--- config.mk ---
export PLATFORM = asap7
export DESIGN_NAME = bounce_generator
export DESIGN_NICKNAME = d
export VERILOG_FILES = /design/src/rtl/bounce_gen_pkg.sv /design/src/rtl/bounce_lfsr.sv /design/src/rtl/bounce_generator.sv
export SDC_FILE = /design/constraint.sdc
export NUM_CORES = 1
export LEC_CHECK = 0
export BUFFER_PORTS_ARGS = -buffer_cell BUFx2_ASAP7_75t_R
export CORE_MARGIN = 3
export CORE_UTILIZATION = 55
export CORNER = BC
export DETAILED_ROUTE_END_ITERATION = 8
export PLACE_DENSITY = 0.78
export SKIP_CTS_REPAIR_TIMING = 1
export SLEW_MARGIN = 20
export SYNTH_ARGS = -nofsm -noshare
export SYNTH_HDL_FRONTEND = slang
export SYNTH_SLANG_ARGS = --single-unit
--- constraint.sdc ---
# times in ps, capacitances in fF
create_clock -name clk -period 210 [get_ports clk]
set_clock_uncertainty 20 [all_clocks]
set_input_delay 31.5 -clock clk [delete_from_list [all_inputs] [get_ports clk]]
set_output_delay 31.5 -clock clk [all_outputs]
set_load 2 [all_outputs]
--- src/rtl/bounce_gen_pkg.sv ---
// bounce_gen_pkg: shared states and constants for the contact-bounce emulator
package bounce_gen_pkg;
  typedef enum logic [1:0] {IDLE, BOUNCE, SETTLE} state_e;
  localparam int LFSR_W = 16;
  // x^16+x^14+x^13+x^11+1 expressed as the bits XORed into bit 0
  localparam logic [LFSR_W-1:0] LFSR_TAPS = 16'hB400;
  localparam int DEF_CNT_W = 4;
  localparam int DEF_DUR_W = 8;
endpackage

--- src/rtl/bounce_lfsr.sv ---
// bounce_lfsr: 16-bit Fibonacci LFSR, shifts left one step per advance
module bounce_lfsr
  import bounce_gen_pkg::*;
#(
  parameter logic [LFSR_W-1:0] SEED = 16'hACE1
) (
  input  logic              clk,
  input  logic              reset,
  input  logic              advance,
  output logic [LFSR_W-1:0] value
);
  always_ff @(posedge clk)
    if (reset) value <= SEED;
    else if (advance) value <= {value[LFSR_W-2:0], ^(value & LFSR_TAPS)};
endmodule

--- src/rtl/bounce_generator.sv ---
// bounce_generator: replays clean_in transitions on noisy_out with
// pseudo-random contact bounce, then settles and reports completion
module bounce_generator
  import bounce_gen_pkg::*;
#(
  parameter int          CNT_W     = DEF_CNT_W,
  parameter int          DUR_W     = DEF_DUR_W,
  parameter logic [15:0] LFSR_SEED = 16'hACE1
) (
  input  logic             clk,
  input  logic             reset,
  input  logic             enable,
  input  logic             clean_in,
  input  logic [CNT_W-1:0] cfg_bounce_cnt,
  input  logic [DUR_W-1:0] cfg_max_dur,
  output logic             noisy_out,
  output logic             busy,
  output logic             bounce_done
);
  state_e             state_q;
  logic               level_q, target_q;
  logic [CNT_W:0]     seg_q;
  logic [DUR_W:0]     dur_q, rand_dur;
  logic [DUR_W-1:0]   maxd_q;
  logic [LFSR_W-1:0]  lfsr;
  logic               start, seg_end, last_seg, advance;
  assign start    = enable && state_q == IDLE && clean_in != level_q;
  assign seg_end  = state_q == BOUNCE && dur_q == '0;
  assign last_seg = seg_q == (CNT_W+1)'(1);
  // LFSR steps only when a non-final segment begins
  assign advance  = !reset && enable &&
                    ((start && cfg_bounce_cnt != '0) || (seg_end && !last_seg));
  assign rand_dur = (DUR_W+1)'(lfsr & LFSR_W'(start ? cfg_max_dur : maxd_q));
  bounce_lfsr #(.SEED(LFSR_SEED)) u_lfsr (
    .clk    (clk),
    .reset  (reset),
    .advance(advance),
    .value  (lfsr)
  );
  // dur_q holds the remaining cycles of the current segment minus one
  always_ff @(posedge clk) begin
    if (reset) begin
      state_q     <= IDLE;
      level_q     <= 1'b0;
      target_q    <= 1'b0;
      noisy_out   <= 1'b0;
      busy        <= 1'b0;
      bounce_done <= 1'b0;
      seg_q       <= '0;
      dur_q       <= '0;
      maxd_q      <= '0;
    end else if (!enable) begin
      state_q     <= IDLE;
      level_q     <= clean_in;
      noisy_out   <= clean_in;
      busy        <= 1'b0;
      bounce_done <= 1'b0;
    end else begin
      bounce_done <= 1'b0;
      case (state_q)
        IDLE:
          if (start) begin
            target_q  <= clean_in;
            maxd_q    <= cfg_max_dur;
            noisy_out <= clean_in;
            busy      <= 1'b1;
            if (cfg_bounce_cnt == '0) begin
              state_q <= SETTLE;
              dur_q   <= {1'b0, cfg_max_dur};
            end else begin
              state_q <= BOUNCE;
              seg_q   <= {cfg_bounce_cnt, 1'b0};
              dur_q   <= rand_dur;
            end
          end else noisy_out <= level_q;
        BOUNCE:
          if (dur_q != '0) dur_q <= dur_q - 1'b1;
          else if (last_seg) begin
            state_q   <= SETTLE;
            noisy_out <= target_q;
            dur_q     <= {1'b0, maxd_q};
          end else begin
            noisy_out <= ~noisy_out;
            seg_q     <= seg_q - 1'b1;
            dur_q     <= rand_dur;
          end
        SETTLE:
          if (dur_q != '0) dur_q <= dur_q - 1'b1;
          else begin
            state_q     <= IDLE;
            level_q     <= target_q;
            busy        <= 1'b0;
            bounce_done <= 1'b1;
          end
        default: state_q <= IDLE;
      endcase
    end
  end
endmodule

--- asap7_excerpts/config.mk ---
# Excerpt of asap7/config.mk
# A value set with ?= is a default, which the design's own settings replace.
export DONT_USE_CELLS          = *x1p*_ASAP7* *xp*_ASAP7*
export DONT_USE_CELLS          += SDF* ICG*
export IO_PLACER_H             ?= M4
export IO_PLACER_V             ?= M5
export MIN_ROUTING_LAYER       ?= M2
export MIN_CLK_ROUTING_LAYER   ?= M4
export MAX_ROUTING_LAYER       ?= M7
--- asap7_excerpts/tech.lef ---
# Excerpt of asap7/lef/asap7_tech_1x_201209.lef
LAYER M2
  TYPE ROUTING ;
  DIRECTION HORIZONTAL ;
  WIDTH 0.018 ;
  PITCH 0.045 0.036 ;
END M2
LAYER M3
  TYPE ROUTING ;
  DIRECTION VERTICAL ;
  PITCH 0.036 ;
  WIDTH 0.018 ;
END M3
LAYER M4
  TYPE ROUTING ;
  DIRECTION HORIZONTAL ;
  PITCH 0.048 ;
  WIDTH 0.024 ;
END M4
LAYER M5
  TYPE ROUTING ;
  DIRECTION VERTICAL ;
  PITCH 0.048 ;
  WIDTH 0.024 ;
END M5
LAYER M6
  TYPE ROUTING ;
  DIRECTION HORIZONTAL ;
  PITCH 0.064 ;
  WIDTH 0.032 ;
END M6
LAYER M7
  TYPE ROUTING ;
  DIRECTION VERTICAL ;
  PITCH 0.064 ;
  WIDTH 0.032 ;
  TYPE ROUTING ;
  DIRECTION VERTICAL ;
END M7
# Excerpt of asap7/lef/asap7sc7p5t_28_R_1x_220121a.lef
SITE asap7sc7p5t
  CLASS CORE ;
  SIZE 0.054 BY 0.270 ;
END asap7sc7p5t
--- asap7_excerpts/setRC.tcl ---
# Excerpt of asap7/setRC.tcl
# Resistance in kohm and capacitance in fF, per um of wire. Final timing uses extracted values instead.
set_layer_rc -layer M2 -resistance 4.62311E-02 -capacitance 1.84542E-01
set_layer_rc -layer M3 -resistance 3.63251E-02 -capacitance 1.53955E-01
set_layer_rc -layer M4 -resistance 2.03083E-02 -capacitance 1.89434E-01
set_layer_rc -layer M5 -resistance 1.93005E-02 -capacitance 1.71593E-01
set_layer_rc -layer M6 -resistance 1.18619E-02 -capacitance 1.76146E-01
set_layer_rc -layer M7 -resistance 1.25311E-02 -capacitance 1.47030E-01
set_wire_rc -signal -resistance 3.23151E-02 -capacitance 1.73323E-01
set_wire_rc -clock -resistance 5.13971E-02 -capacitance 1.44549E-01
--- asap7_excerpts/cells.lib ---
/* Parts of the Liberty data used for synthesis and timing (excerpt, values as in the source).
   Cells: for some kinds of gate, the type with the most total area after synthesis of the first
   run. It also covers part of the worst setup path after synthesis of the first run. Some of that
   path's arcs have their delay table, in full. Further tables are examples, with their first few
   index points only. Units and nominal conditions, the same in each file, are given once. Other
   cells, attributes and tables are omitted. */
/* asap7/lib/NLDM/asap7sc7p5t_AO_RVT_FF_nldm_211120.lib.gz */
library (asap7sc7p5t_AO_RVT_FF_nldm_211120) {
  delay_model : table_lookup;
  capacitive_load_unit (1,ff);
  leakage_power_unit : "1pW";
  time_unit : "1ps";
  voltage_unit : "1V";
  input_threshold_pct_fall : 50;
  input_threshold_pct_rise : 50;
  nom_temperature : 0;
  nom_voltage : 0.77;
  output_threshold_pct_fall : 50;
  output_threshold_pct_rise : 50;
  slew_lower_threshold_pct_fall : 10;
  slew_lower_threshold_pct_rise : 10;
  slew_upper_threshold_pct_fall : 90;
  slew_upper_threshold_pct_rise : 90;
  operating_conditions (PVT_0P77V_0C) {
    process : 1;
    temperature : 0;
    voltage : 0.77;
  }
  cell (AOI221x1_ASAP7_75t_R) {
    area : 0.20412;
    leakage_power () {
      value : 61.2019;
    }
    pin (Y) {
      direction : output;
      function : "(!A1 * !B1 * !C) + (!A1 * !B2 * !C) + (!A2 * !B1 * !C) + (!A2 * !B2 * !C)";
    }
    pin (A1) {
      direction : input;
      capacitance : 0.975663;
      rise_capacitance : 0.958602;
      fall_capacitance : 0.975663;
    }
    pin (A2) {
      direction : input;
      capacitance : 0.929709;
      rise_capacitance : 0.919729;
      fall_capacitance : 0.929709;
    }
    pin (B1) {
      direction : input;
      capacitance : 0.978058;
      rise_capacitance : 0.962469;
      fall_capacitance : 0.978058;
    }
    pin (B2) {
      direction : input;
      capacitance : 0.937198;
      rise_capacitance : 0.927948;
      fall_capacitance : 0.937198;
    }
    pin (C) {
      direction : input;
      capacitance : 0.953341;
      rise_capacitance : 0.953341;
      fall_capacitance : 0.952166;
    }
  }
}
/* asap7/lib/NLDM/asap7sc7p5t_OA_RVT_FF_nldm_211120.lib.gz */
library (asap7sc7p5t_OA_RVT_FF_nldm_211120) {
  lu_table_template (delay_template_7x7_x1) {
    variable_1 : input_net_transition;
    variable_2 : total_output_net_capacitance;
  }
  cell (OA211x2_ASAP7_75t_R) {
    area : 0.11664;
    leakage_power () {
      value : 109.87;
    }
    pin (Y) {
      direction : output;
      function : "(A1 * B * C) + (A2 * B * C)";
      timing () {
        related_pin : "A2";
        timing_sense : positive_unate;
        timing_type : combinational;
        cell_rise (delay_template_7x7_x1) {
          index_1 ("5, 10, 20, 40, 80, 160, 320");
          index_2 ("1.44, 2.88, 5.76, 11.52, 23.04, 46.08, 92.16");
          values ( \
            "18.9111, 21.8162, 26.5838, 34.8816, 50.3888, 80.7696, 141.318", \
            "20.1129, 22.9737, 27.7527, 36.0549, 51.5741, 81.9599, 142.505", \
            "22.9453, 25.7867, 30.5321, 38.8452, 54.363, 84.7548, 145.299", \
            "27.1119, 30.025, 34.8583, 43.2293, 58.7488, 89.155, 149.69", \
            "32.6219, 35.5712, 40.3539, 48.7718, 64.4179, 94.6897, 155.235", \
            "39.4536, 42.5448, 47.4759, 55.8553, 71.3019, 101.83, 162.8", \
            "46.9793, 50.5688, 55.9108, 64.4178, 79.9868, 110.3, 170.976" \
          );
        }
      }
    }
    pin (A1) {
      direction : input;
      capacitance : 0.541166;
      rise_capacitance : 0.536639;
      fall_capacitance : 0.541166;
    }
    pin (A2) {
      direction : input;
      capacitance : 0.570419;
      rise_capacitance : 0.570067;
      fall_capacitance : 0.570419;
    }
    pin (B) {
      direction : input;
      capacitance : 0.437017;
      rise_capacitance : 0.437017;
      fall_capacitance : 0.430291;
    }
    pin (C) {
      direction : input;
      capacitance : 0.447261;
      rise_capacitance : 0.447261;
      fall_capacitance : 0.439142;
    }
  }
}
/* asap7/lib/NLDM/asap7sc7p5t_SIMPLE_RVT_FF_nldm_211120.lib.gz */
library (asap7sc7p5t_SIMPLE_RVT_FF_nldm_250407) {
  cell (NAND2x1_ASAP7_75t_R) {
    area : 0.08748;
    cell_leakage_power : 73.0228;
    leakage_power () {
      value : 73.0228;
    }
    pin (Y) {
      direction : output;
      function : "(!A) + (!B)";
    }
    pin (A) {
      direction : input;
      capacitance : 1.07898;
      rise_capacitance : 1.07898;
      fall_capacitance : 1.04531;
    }
    pin (B) {
      direction : input;
      capacitance : 1.08055;
      rise_capacitance : 1.07894;
      fall_capacitance : 1.08055;
    }
  }
}
/* asap7/lib/NLDM/asap7sc7p5t_SEQ_RVT_FF_nldm_220123.lib */
library (asap7sc7p5t_SEQ_RVT_FF_nldm_220123) {
  lu_table_template (delay_template_7x7) {
    variable_1 : input_net_transition;
    variable_2 : total_output_net_capacitance;
  }
  power_lut_template (passive_power_template_7x1) {
    variable_1 : input_transition_time;
  }
  cell (DFFHQNx1_ASAP7_75t_R) {
    area : 0.2916;
    leakage_power () {
      value : 150.698;
    }
    pin (QN) {
      direction : output;
      function : "IQN";
      timing () {
        related_pin : "CLK";
        timing_sense : non_unate;
        timing_type : rising_edge;
        cell_rise (delay_template_7x7) {
          index_1 ("5, 10, 20, 40, 80, 160, 320");
          index_2 ("0.72, 1.44, 2.88, 5.76, 11.52, 23.04, 46.08");
          values ( \
            "33.7549, 37.0862, 42.5329, 51.6495, 67.6078, 98.0141, 158.312", \
            "35.3278, 38.6193, 44.0722, 53.2093, 69.1807, 99.5755, 159.863", \
            "37.8917, 41.225, 46.6707, 55.7888, 71.7458, 102.15, 162.447", \
            "41.5975, 44.9369, 50.3807, 59.4977, 75.4545, 105.863, 166.15", \
            "46.4214, 49.7606, 55.2055, 64.3239, 80.2705, 110.691, 170.977", \
            "52.6827, 56.0193, 61.4665, 70.5944, 86.5556, 116.977, 177.287", \
            "60.1412, 63.481, 68.9239, 78.0464, 94.0076, 124.42, 184.711" \
          );
        }
      }
    }
    pin (CLK) {
      direction : input;
      capacitance : 0.52201;
      rise_capacitance : 0.517449;
      fall_capacitance : 0.52201;
      internal_power () {
        when : "(!D * !QN)";
        fall_power (passive_power_template_7x1) {
          index_1 ("5, 10, 20");
          values ( \
            "0.729938, 0.724046, 0.718802" \
          );
        }
      }
    }
    pin (D) {
      direction : input;
      capacitance : 0.62135;
      rise_capacitance : 0.62135;
      fall_capacitance : 0.619256;
    }
    ff (IQN,IQNN) {
      clocked_on : "CLK";
      next_state : "!D";
    }
  }
}
# Word-level counts from Yosys, hierarchy flattened

Index checks and enable logic that the tools add are counted.

Register bits after elaboration: 45
Output and inout bits: 3
Bits of input ports: 16
Logic and storage cells: 89

Equal/unequal tests: 15
Add/sub/neg operators: 2
Muxes and demuxes: 30
Reduce and logical (&&, ||, !) cells: 28
Bitwise operators: 4

Operators by type and width:

| kind                | number |
|---|---|
| $mux 9              | 5 |
| $pmux 9 s3          | 1 |
| $mux 5              | 4 |
| $ne 2x2->1 const B  | 8 |
| $reduce_xor 16->1   | 1 |
| $mux 1              | 10 |
| $mux 2              | 5 |
| $pmux 5 s2          | 1 |
| $and 9x8->9         | 1 |
| $logic_not 9->1     | 1 |
| $reduce_bool 9->1   | 1 |
| $sub 9x1->9 const B | 1 |
| $mux 8              | 1 |
| $reduce_and 4->1    | 2 |
| $logic_and 1x1->1   | 7 |
| $pmux 2 s3          | 1 |
| $reduce_and 3->1    | 2 |
| $reduce_and 6->1    | 1 |
| $eq 5x1->1 const B  | 1 |
| $sub 5x1->5 const B | 1 |
| $logic_not 4->1     | 1 |
| $pmux 1 s2          | 2 |
| $reduce_and 2->1    | 2 |
| $reduce_bool 2->1   | 2 |
| 14 further kinds    | 17 |

# Logic depth before layout (Yosys ltp)

Gate-level depths: netlist of the first run.

Depth after elaboration: 8
Gate-level depth with buffers: 9
Gate-level depth less buffers: 6

# Cells and area by module

A second synthesis of the first run with hierarchy kept.

Cells, all modules: 341
Area total of the unflattened synthesis: 41.232 um^2

By module, submodules not included:

| module           | cells each | sequential area each (um^2) | area each (um^2) | times used |
|---|---|---|---|---|
| bounce_generator | 260        | 8.456                       | 30.851           | 1 |
| bounce_lfsr      | 81         | 4.666                       | 10.381           | 1 |

# Worst setup path before layout of the first run

No wires, ideal clock.

Path kind: reg2reg
From: register dur_q[2]
To: register u_lfsr.value[12]
Path buffers: 2
Library setup time: 15.2 ps
Required time: 174.8 ps
Data arrival time: 201.2 ps
Clock period less this slack: 236.4 ps
Path slack: -26.4 ps
Stages on the path, launching flop included: 8
Cells stage by stage: DFFHQNx1 AND4x2 AND5x2 AO32x1 BUFx6f AND2x4 BUFx12f OA211x2

Longest elaborated chain between the ends: 5

RTL lines:

| element                | line                   | RTL |
|---|---|---|
| from (decl)            | bounce_generator.sv:23 | `logic [DUR_W:0] dur_q, rand_dur;` |
| from (signal assigned) | bounce_generator.sv:69 | `dur_q <= {1'b0, cfg_max_dur};` |
| from (signal assigned) | bounce_generator.sv:73 | `dur_q <= rand_dur;` |
| from (signal assigned) | bounce_generator.sv:77 | `if (dur_q != '0) dur_q <= dur_q - 1'b1;` |
| $logic_not 9->1        | bounce_generator.sv:28 | `assign seg_end = state_q == BOUNCE && dur_q == '0;` |
| $logic_and 1x1->1      | bounce_generator.sv:28 |  |
| $logic_and 1x1->1      | bounce_generator.sv:32 | `((start && cfg_bounce_cnt != '0) \|\| (seg_end && !last_seg));` |
| $logic_or 1x1->1       | bounce_generator.sv:32 |  |
| $logic_and 1x1->1      | bounce_generator.sv:31 | `assign advance = !reset && enable &&` |
| to (signal assigned)   | bounce_lfsr.sv:14      | `else if (advance) value <= {value[LFSR_W-2:0], ^(value & LFSR_TAPS)};` |
| to (decl)              | bounce_lfsr.sv:10      | `output logic [LFSR_W-1:0] value` |

Every way passes these cells.
A chain may end at the register's enable or synchronous reset.

# Worst setup path after layout of the first run

From: register level_q
To: register dur_q[6]

Longest elaborated chain between the ends: 7
Elaborated cells on any way between the ends: 11
Those cells by class: eq/ne: 2; mux: 6; bitwise: 1; reduce/logical: 2

RTL lines:

| element                          | line                                           | RTL |
|---|---|---|
| from (decl)                      | bounce_generator.sv:21                         | `logic level_q, target_q;` |
| from (signal assigned)           | bounce_generator.sv:54                         | `level_q <= clean_in;` |
| from (signal assigned)           | bounce_generator.sv:91                         | `level_q <= target_q;` |
| $ne 1x1->1 (*)                   | bounce_generator.sv:27                         | `assign start = enable && state_q == IDLE && clean_in != level_q;` |
| $logic_and 1x1->1 (*)            | bounce_generator.sv:27                         |  |
| $mux 8                           | bounce_generator.sv:33                         | `assign rand_dur = (DUR_W+1)'(lfsr & LFSR_W'(start ? cfg_max_dur : maxd_q));` |
| $and 9x8->9                      | bounce_generator.sv:33                         |  |
| $mux 9, on equally long branches | bounce_generator.sv:78, bounce_generator.sv:67 |  |
| $mux 9, on equally long branches | bounce_generator.sv:77, bounce_generator.sv:62 |  |
| $pmux 9 s3                       | bounce_generator.sv:60                         | `case (state_q)` |
| to (signal assigned)             | bounce_generator.sv:77                         |  |
| to (signal assigned)             | bounce_generator.sv:81                         | `dur_q <= {1'b0, maxd_q};` |
| to (signal assigned)             | bounce_generator.sv:85                         | `dur_q <= rand_dur;` |

Every way passes the cells marked *; elsewhere a longest branch is shown, timed or not. The select of a mux whose other input is x is not followed.

# Cells and area after synthesis of the first run, for the excerpt's cell types

Cells by type:

| library cell     | number | area (um^2) |
|---|---|---|
| DFFHQNx1         | 45     | 13.122 |
| AOI221x1         | 15     | 3.062 |
| OA211x2          | 26     | 3.033 |
| NAND2x1          | 21     | 1.837 |
| other types (34) | 223    | 21.141 |
| total            | 330    | 42.195 |

# Slew, load and delay along the worst setup path after synthesis of the first run

No wires, ideal clock.

Path kind: reg2reg
Launch clock arrival: 0.0 ps

Arc by arc:

| library cell | arc     | edge in and out | slew at the input (ps) | load (fF) | arc delay (ps) | arrival at the output (ps) |
|---|---|---|---|---|---|---|
| DFFHQNx1     | CLK->QN | rise->rise      | 0.0                    | 4.52      | 46.2           | 46.2 |
| AND4x2       | D->Y    | rise->rise      | 35.1                   | 3.29      | 33.3           | 79.4 |
| AND5x2       | E->Y    | rise->rise      | 18.1                   | 2.64      | 32.8           | 112.2 |
| AO32x1       | A2->Y   | rise->rise      | 16.1                   | 1.33      | 21.2           | 133.4 |
| BUFx6f       | A->Y    | rise->rise      | 13.8                   | 5.84      | 15.5           | 148.9 |
| AND2x4       | B->Y    | rise->rise      | 9.3                    | 6.41      | 18.3           | 167.2 |
| BUFx12f      | A->Y    | rise->rise      | 13.8                   | 9.99      | 15.6           | 182.8 |
| OA211x2      | A2->Y   | rise->rise      | 9.6                    | 0.62      | 18.4           | 201.2 |

Data arrival time: 201.2 ps
Required time: 174.8 ps
Path slack: -26.4 ps

==> key figures, run 1 <==
Timing
  • Hold slack: a little over 0.8 ps
  • Period utilisation layout: 107%
  • Max-slew violations: 0
  • Max_slew headroom: between 70% and 80%
  • Final setup violation count: 34
  • Fin crit period: between 200 and 250 ps
  • Final Hold Vio Count: 0
  • RSZ-0062 raised after global routing: true
  • Fmax: around 4400 MHz
  • Setup ws final: -15.3 ps
  • Worst-Margin Slew: between 60 and 70 ps

Synth
  • Post-Syn Area: ~42 µm²
  • Gate Count Post-Synth: 330
  • Syn avg cell area: between 0.1 and 0.15 µm²
  • Post-synth top flop: DFFHQNx1
  • #FFs+latches synth: 45
  • Area leader, netlist: DFFHQNx1
  • Syn nets: roughly 350
  • Async SR Flop Fraction: 0%
  • Post-synth cell types: 38
  • Sequential fraction of the synthesis area: a little under a third
  • Synth warn: 1
  • Area fraction of the dominant cell type after synthesis: a little under a third
  • Synth top area cells: DFFHQNx1 31%, AOI221x1 7.3%, OA211x2 7.2%, AO21x1 5.8%, NAND2x1 4.4%

Place
  • DPL Wire Length: between 600 and 700 µm
  • Gpl congestion: 0.568
  • Post-Place Cell Area: about 50 µm²
  • # port buffers: 18

Drt
  • Routed WL per cell: about 2.0 µm
  • WL final: 943 µm
  • Vias post-DR: 3518
  • Iteration-0 DRC Markers: 62
  • DR pass1 iterations: 4
  • Post-route ant nets: 0
  • Remaining DRCs: 0
  • Post-DR vias/cell: 7.38

Min path
  • Worst Hold Class: in -> reg
  • Worst min-delay path endpoint: noisy_out
  • Hold path startpoint: clean_in
  • Hold Crit Depth: 4

Setup path
  • Setup CP Type: reg -> reg
  • R2R Path Start: level_q
  • Worst reg2reg path depth: 7
  • Worst R2R End: dur_q[6]
  • Crit-path cells: XOR2x1 -> NOR2x1 -> BUFx6f -> AND4x1 -> AOI221x1 -> OA211x2 -> AOI221x1
  • Crit-path most repeated cell: AOI221x1
  • Critical path fanouts, max: 9
  • Startpoint Class: register
  • Crit. End Element: register
  • Worst path max stage delay: 50 ps
  • Crit path DAT: 237 ps
  • Buf+Inv Stages, Crit Path: 1
  • Slowest CP cell: DFFHQNx2
  • Critical path's top delay family: compound AO/OA/AOI/OAI gates
  • FF-to-FF setup slack: -15 ps
  • Worst EP required: ~220 ps

CTS
  • Clock tree buffer depth: 2
  • Worst-Skew Late Latency: between 40 and 50 ps
  • Root buffer cell: BUFx2
  • Clock slew at the register clock pins of the worst setup and hold paths: around 36 ps
  • CTS Sinks: 45
  • CTS tree: done
  • TritonCTS buffer count: 5
  • CTS H-tree lvls: 2

Power and ir drop
  • Leak: 35.1 nW
  • Max IR drop VDD: about 4700 µV
  • Pwr per Cell Area: 17500 nW/µm²

Die
  • Core box area: slightly above 70 µm²
  • I/O pin count: 19
  • Die height: ~15 µm
  • Initial Util: about 58%
  • Die X: approximately 15 µm
  • Std-Cell Rows: 31
  • Die area: about 220 µm²

Layout
  • Share of post-route cells with drive strength above 1: 42.4%
  • Ant. Diodes: 0
  • Layout overhead on the synthesized area: 24.6%
  • Fillers: 370
  • Post-layout util: between 70 and 80%
  • Finished Cell Area: between 50 and 60 µm²
  • Commonest non-fill, non-tap cell in the layout: BUFx3
  • # nets final: 430
  • Most frequent cells in the layout: 55 x BUFx3, 43 x DFFHQNx1, 36 x INVx1
  • Reg area: around 13 µm²
  • Area of the multi-input gates: between 20 and 30 µm²

Global route
  • First-pass GRT wire length: 1410 µm
  • Largest net degree at the start of global routing: 32
  • Grt M3 use: just under 10%
  • Vias in the first global route: just over 3000
  • GRT Util Overall: under 10%
  • M4 usage: 1.52%
  • Global route overflow: 0
  • Top Usage Layer GRT: M2
  • M2 usage: between 10% and 20%

Outcome
  • Run status: complete, but fails checks
  • Failing checks: setup timing

Run
  • Max-cap violations: 0
## tightest hold or removal path, stage by stage
cell and delay, ps:
BUFx2 13, BUFx3 16, INVx1 7, AOI211x1 11
## layer usage
| layer | vias up | wire length (µm) |
|---|---|---|
| M1 | 1377 | - |
| M2 | 1904 | 353 |
| M3 | 209 | 464 |
| M4 | 28 | 85 |
| M5 | 0 | 40 |
| M6 | 0 | 0 |
| M7 | - | 0 |
## logic make-up (layout without fill, tap and decap cells)
logic type	after synthesis	after routing	synth area share [%]
AOI/OAI and AO/OA	123	124	35.3
xor gates and xnor gates	6	7	2.35
buffers and inverters	57	138	8.60
DFF	45	45	31.1
and+or+nand+nor	99	101	22.6
## state kept, by name, indices dropped and copies added, names as in the netlist
register	flops
target_q	1
seg_q	5
busy	1
noisy_out	1
state_q	2
level_q	1
bounce_done	1
u_lfsr.value	16
maxd_q	8
dur_q	9
## metrics by stage
step	setup slack, ps	instances	total power, mW	setup TNS [ps]
global route	-21.2	477	0.943	-469
finish	-15.3	477	0.920	-345
floorplan	-21.5	330	0.634	-374
detailed placement	-19.0	443	0.707	-433
global placement	-17.0	443	0.703	-383
CTS	-23.2	451	0.877	-549
## cell usage after synthesis, types with 2 or more instances
library cell  count
AO21x1           28
AO22x1            4
OA211x2          26
BUFx3             7
AO221x1           4
XNOR2x2           4
AND2x2           11
AOI221x1         15
AO32x1            5
INVx1            36
AND5x1            2
OR4x1             2
OAI21x1          12
BUFx2             9
NAND2x1          21
NOR2x1           15
AND3x1           20
DFFHQNx1         45
AND4x1           13
BUFx6f            2
OA21x2           15
AOI21x1          11
BUFx4f            2
OR3x1             7
## power by group
part / internal, mW / total (mW) / switching [mW] / leakage (nW)
Combinational: 0.186 / 0.358 / 0.172 / 27.5
Clock: 0.0486 / 0.182 / 0.134 / 0.503
Sequential: 0.358 / 0.380 / 0.0212 / 7.14
Total: 0.593 / 0.920 / 0.327 / 35.1
## worst max-delay path by stage
| stage | from | end | depth (start not counted) |
|---|---|---|---|
| after floorplan | dur_q[2] | u_lfsr.value[12] | 7 |
| after CTS | dur_q[3] | seg_q[4] | 7 |
| after global routing | level_q | dur_q[4] | 7 |
| final | level_q | dur_q[6] | 7 |
| after detailed placement | dur_q[3] | seg_q[0] | 6 |
| after global placement | dur_q[3] | seg_q[0] | 6 |
## layout make-up
| type | count | share of cell area, % |
|---|---|---|
| clock buffer | 5 | 0.693 |
| tap | 62 | 3.44 |
| timing repair buffer | 94 | 16.1 |
| sequential | 45 | 25.0 |
| multi-input combinational | 232 | 50.3 |
| clock inverter | 3 | 1.44 |
| inverter | 36 | 3.00 |
Power figures use the tool's default switching activity.
==> run 2, diff against run 1 <==
- CELL_PAD_IN_SITES_DETAIL_PLACEMENT: not set -> 0
- CELL_PAD_IN_SITES_GLOBAL_PLACEMENT: not set -> 2
- CORE_UTILIZATION: 55 -> 37
- PLACE_DENSITY: 0.78 -> not set
- PLACE_DENSITY_LB_ADDON: not set -> 0.1
==> run 2 against run 1 <==
  * The flow still finishes with violations (setup timing)
  * Utilization decreased by 24 points
  * Clock-buffer cell count is the same
  * Register-to-register slack gained 2 ps
  * First-iteration DRC count grew 37%
  * Sequential power barely moved
  * Final area stayed put
  * Hold slack gained 1.6 ps
  * Maximum frequency rose by 1.1%
  * Sequential share of layout area did not move
  * Critical path type unchanged
  * Largest power group unchanged
==> key figures, run 2 (same netlist as run 1, synthesis figures left out) <==
Outcome
  • Run status: complete, but fails checks
  • Failing checks: setup timing

Min path
  • Worst Hold Class: in -> reg
  • Hold Crit Depth: 5

Setup path
  • Critical path fanouts, max: 8
  • Crit-path most repeated cell: AOI221x1
  • Setup CP Type: reg -> reg
  • Startpoint Class: register
  • Buf+Inv Stages, Crit Path: 1
  • Worst reg2reg path depth: 7
  • Worst EP required: ~220 ps
  • Slowest CP cell: DFFHQNx2
  • Stages on worst setup path: 7
  • Worst path max stage delay: 48 ps
  • Critical path's top delay family: compound AO/OA/AOI/OAI gates
  • Crit-path cells: XOR2x1 -> NOR2x2 -> BUFx6f -> AND4x1 -> AOI221x1 -> OA211x2 -> AOI221x1
  • Crit. End Element: register
  • Crit path DAT: roughly 240 ps

Power and ir drop
  • P_int: a little over 0.6 mW
  • Max IR drop VDD: 5630 µV
  • Psw: around 0.33 mW
  • Sequential Power Share: between 40% and 50%
  • Clock network power share: 22.3%
  • Leak: roughly 35 nW
  • Pwr per Cell Area: about 18000 nW/µm²
  • Sw Ratio: 35.1%
  • Combinational share of power: between 30% and 40%
  • Tot Pwr: between 0.9 and 1 mW

Drt
  • Routed WL per cell: about 2.1 µm
  • Remaining DRCs: 0
  • Vias post-DR: about 3400
  • Post-DR vias/cell: roughly 7.0
  • DR pass1 iterations: 4
  • Post-route ant nets: 0
  • WL final: between 1000 and 1500 µm
  • Iteration-0 DRC Markers: 85

Timing
  • Period utilisation layout: 106%
  • Max_slew headroom: about four fifths
  • Fin crit period: between 200 and 250 ps
  • Worst-Margin Slew: around 60 ps
  • Fmax: between 4000 and 5000 MHz
  • RSZ-0062 raised after global routing: true
  • Setup ws final: -12.8 ps
  • Final Hold Vio Count: 0
  • Final setup violation count: 29
  • Max-slew violations: 0

Global route
  • Grt M3 use: under 10%
  • First-pass GRT wire length: between 1500 and 2000 µm
  • Global route overflow: 0
  • Vias in the first global route: approximately 3000
  • Largest net degree at the start of global routing: 32
  • M4 usage: under 10%
  • Top Usage Layer GRT: M2
  • GRT Util Overall: about 4.2%
  • M2 usage: 10.2%

Die
  • Die area: about 280 µm²
  • Die X: ~17 µm
  • Initial Util: 38.7%
  • Core box area: approximately 110 µm²
  • Std-Cell Rows: 38
  • I/O pin count: 19
  • Die height: ~17 µm

CTS
  • TritonCTS buffer count: 5
  • CTS Sinks: between 40 and 50
  • Worst-Skew Late Latency: roughly 46 ps
  • Clock slew at the register clock pins of the worst setup and hold paths: 24 ps
  • Root buffer cell: BUFx4
  • CTS tree: done
  • Clock tree buffer depth: 2
  • CTS H-tree lvls: 2

Layout
  • # nets final: approximately 430
  • Commonest non-fill, non-tap cell in the layout: BUFx3
  • Largest registers: u_lfsr.value (16), dur_q (9), maxd_q (8)
  • Layout overhead on the synthesized area: 24.6%
  • Finished Cell Area: roughly 53 µm²
  • Biggest register: u_lfsr.value
  • Most frequent cells in the layout: 54 x BUFx3, 43 x DFFHQNx1, 36 x INVx1
  • Max reg flops: 16
  • Ant. Diodes: 0
  • Post-layout util: approximately 48%
  • Share of post-route cells with drive strength above 1: a little over two fifths

Place
  • Gpl congestion: ~0.55
  • # port buffers: 18
  • DPL Wire Length: approximately 760 µm
  • Post-Place Cell Area: 48.7 µm²

Run
  • Max-cap violations: 0
## run 2: changes by cell type in the layout (fill, tap and decap cells not counted), moves of 2 or more
| cell | previous run | this run |
|---|---|---|
| BUFx2 | 33 | 28 |
| BUFx6f | 11 | 9 |
| BUFx4 | 0 | 5 |
| CKINVDCx5p33 | 2 | 0 |
## run 2: power by group through the flow
stage	registers, mW	clock network (mW)	logic (mW)
final	0.378	0.210	0.357
after global routing	0.380	0.226	0.373
after CTS	0.378	0.216	0.318
after detailed placement	0.391	0	0.317
after global placement	0.391	0	0.318
after floorplan	0.394	0	0.239
## run 2: metrics by stage
stage	setup TNS (ps)	cells	setup WS (ps)	hold slack, ps
global placement	-196	456	-9.94	16.5
CTS	-215	464	-14.9	-13.5
detailed placement	-236	456	-10.9	16.5
global route	-290	488	-16.4	1.58
floorplan	-374	330	-21.5	15.2
finish	-137	488	-12.8	2.40
## run 2: worst min-delay path: stages
cell and delay (ps):
BUFx2 13, INVx1 6, OR3x1 12, OA21x2 13, NOR2x1 6
## run 2: area by class of cell
class | count | area [µm²]
Clock buffer | 5 | 0.510
Multi-Input combinational cell | 231 | 26.3
Inverter | 36 | 1.57
Sequential cell | 45 | 13.2
Fill cell | 608 | 56.6
Clock inverter | 3 | 0.583
Tap cell | 76 | 2.22
Timing Repair Buffer | 92 | 8.19
## run 2: path summary, 6_finish.rpt
kind	startpoint	to	slack (ps)
max	level_q	dur_q[2]	-13
min	cfg_max_dur[3]	maxd_q[3]	2
max reg2reg	level_q	dur_q[2]	-13
min reg2reg	u_lfsr.value[14]	u_lfsr.value[15]	17
## run 2: metal layers
metal | vias to the layer above | wire [µm]
M6 | 0 | 0
M2 | 1881 | 450
M5 | 0 | 36
M1 | 1370 | -
M4 | 21 | 75
M3 | 138 | 455
M7 | - | 0
==> run 3, diff against run 2 <==
==> constraint.sdc (replaced) <==
# times in ps, capacitances in fF
create_clock -name clk -period 210 [get_ports clk]
set_clock_uncertainty 20 [all_clocks]
set_input_delay 0 -clock clk [delete_from_list [all_inputs] [get_ports clk]]
set_output_delay 0 -clock clk [all_outputs]
set_load 2 [all_outputs]
==> run 3 against run 2 <==
  * The flow finishes with violations (hold timing, setup timing)
  * Die area unchanged
  * Final area up 6.5%
  * Largest cell class unchanged
  * Wire length up 3.3%
  * Via count up 5.4%
  * Combinational power up 6.7%
  * Critical path depth down 1
  * Utilization up 3.2 points
  * Critical endpoint is now dur_q[4]
  * Flip-flop and latch count unchanged
  * Cell count up 9.0%
  * Hold slack worse by 2.6 ps
  * Sequential share of layout area down 1.5 points
  * Sequential power about the same
==> key figures, run 3 (same netlist as run 1, synthesis figures left out) <==
Die
  • Die area: around 280 µm²
  • Std-Cell Rows: 38
  • Die X: between 15 and 20 µm
  • Core box area: 109 µm²
  • Die height: between 15 and 20 µm
  • Initial Util: about two fifths
  • I/O pin count: 19

CTS
  • CTS tree: done
  • Worst-Skew Late Latency: 46 ps
  • TritonCTS buffer count: 5
  • Clock slew at the register clock pins of the worst setup and hold paths: between 20 and 25 ps
  • CTS Sinks: 45
  • Clock tree buffer depth: 2
  • CTS H-tree lvls: 2
  • Root buffer cell: BUFx4

Place
  • Placed Cells: 458
  • # port buffers: 18
  • DPL Wire Length: between 700 and 800 µm
  • Post-Place Cell Area: 49.0 µm²
  • Gpl congestion: 0.566

Timing
  • Fmax: about 4500 MHz
  • Final Hold Vio Count: 2
  • Period utilisation layout: 106%
  • Worst-Margin Slew: about 65 ps
  • Max-slew violations: 0
  • Hold slack: -0.229 ps
  • Fin crit period: about 220 ps
  • Max_slew headroom: 79.6%
  • Setup ws final: -13.5 ps
  • Final setup violation count: 30
  • RSZ-0062 raised after global routing: true

Layout
  • Biggest register: u_lfsr.value
  • Share of post-route cells with drive strength above 1: roughly half
  • Area of the multi-input gates: 26.3 µm²
  • Layout Cells excl Fill: approximately 530
  • Commonest non-fill, non-tap cell in the layout: BUFx2
  • Reg area: 13.2 µm²
  • Layout overhead on the synthesized area: 32.8%
  • Largest registers: u_lfsr.value (16), dur_q (9), maxd_q (8)
  • Finished Cell Area: about 56 µm²
  • Most frequent cells in the layout: 68 x BUFx2, 56 x BUFx3, 42 x DFFHQNx1
  • Fillers: ~600
  • Max reg flops: 16
  • # nets final: around 470
  • Ant. Diodes: 0
  • Post-layout util: approximately 51%

Drt
  • Iteration-0 DRC Markers: 71
  • Vias post-DR: around 3600
  • WL final: 1050 µm
  • Routed WL per cell: between 1.5 and 2 µm
  • DR pass1 iterations: 4
  • Remaining DRCs: 0
  • Post-route ant nets: 0
  • Post-DR vias/cell: roughly 6.8

Global route
  • Global route overflow: 0
  • GRT Util Overall: under 10%
  • Vias in the first global route: about 3000
  • Largest net degree at the start of global routing: 32
  • First-pass GRT wire length: between 1500 and 2000 µm

Setup path
  • R2R Path Start: state_q[0]
  • Critical path fanouts, max: 6
  • Worst reg2reg path depth: 6
  • Crit. End Element: register
  • Setup CP Type: reg -> reg
  • Crit path DAT: between 200 and 250 ps
  • Worst R2R End: dur_q[4]
  • Startpoint Class: register
  • Worst EP required: between 200 and 250 ps
  • FF-to-FF setup slack: -14 ps

Min path
  • Hold path startpoint: reset
  • Worst min-delay path endpoint: seg_q[1]
  • Hold Crit Depth: 7
  • Worst Hold Class: in -> reg

Power and ir drop
  • Leak: about 37 nW
  • Tot Pwr: 0.972 mW
  • Pwr per Cell Area: ~17000 nW/µm²
  • Max IR drop VDD: approximately 6300 µV

Run
  • Max-cap violations: 0

Outcome
  • Failing checks: hold timing, setup timing
  • Run status: complete, but fails checks
## run 3: routing by layer
layer | up-vias | GRT usage (%) | routed length [µm]
M7 | - | 0 | 0
M6 | 0 | 0 | 0
M5 | 0 | 1.20 | 33
M4 | 29 | 1.65 | 63
M3 | 150 | 7.54 | 488
M2 | 1957 | 10.0 | 465
M1 | 1459 | - | -
## run 3: worst max-delay path: stages (launching register included)
cell,delay (ps)
DFFHQNx2,57
NAND3x2,23
OR2x2,21
AND3x4,26
AOI221x1,16
OA211x2,34
AOI221x1,12
## run 3: how the worst max path moves through the flow
| stage | startpoint | end | slack [ps] |
|---|---|---|---|
| 4_1_cts | state_q[0] | dur_q[4] | -20 |
| 2_1_floorplan | dur_q[2] | u_lfsr.value[12] | -22 |
| 3_5_place_dp | state_q[0] | dur_q[0] | -15 |
| 6_report | state_q[0] | dur_q[4] | -14 |
| 3_3_place_gp | state_q[0] | dur_q[0] | -12 |
| 5_1_grt | state_q[0] | dur_q[4] | -19 |
## run 3: cell type report
type,count,area share [%]
Multi-Input combinational cell,230,46.9
Tap cell,76,3.96
Clock buffer,5,0.911
Sequential cell,45,23.5
Clock inverter,3,1.04
Inverter,36,2.84
Timing Repair Buffer,137,20.8
## run 3: where the power goes
group / switching [mW] / internal [mW]
registers: 0.0207 / 0.358
clock network: 0.139 / 0.0732
logic: 0.179 / 0.203
## run 3: through the flow
stage | setup TNS (ps) | setup slack, ps
6_report | -174 | -13.5
5_1_grt | -347 | -18.6
4_1_cts | -326 | -19.6
3_3_place_gp | -275 | -12.2
3_5_place_dp | -360 | -15.2
2_1_floorplan | -374 | -21.5
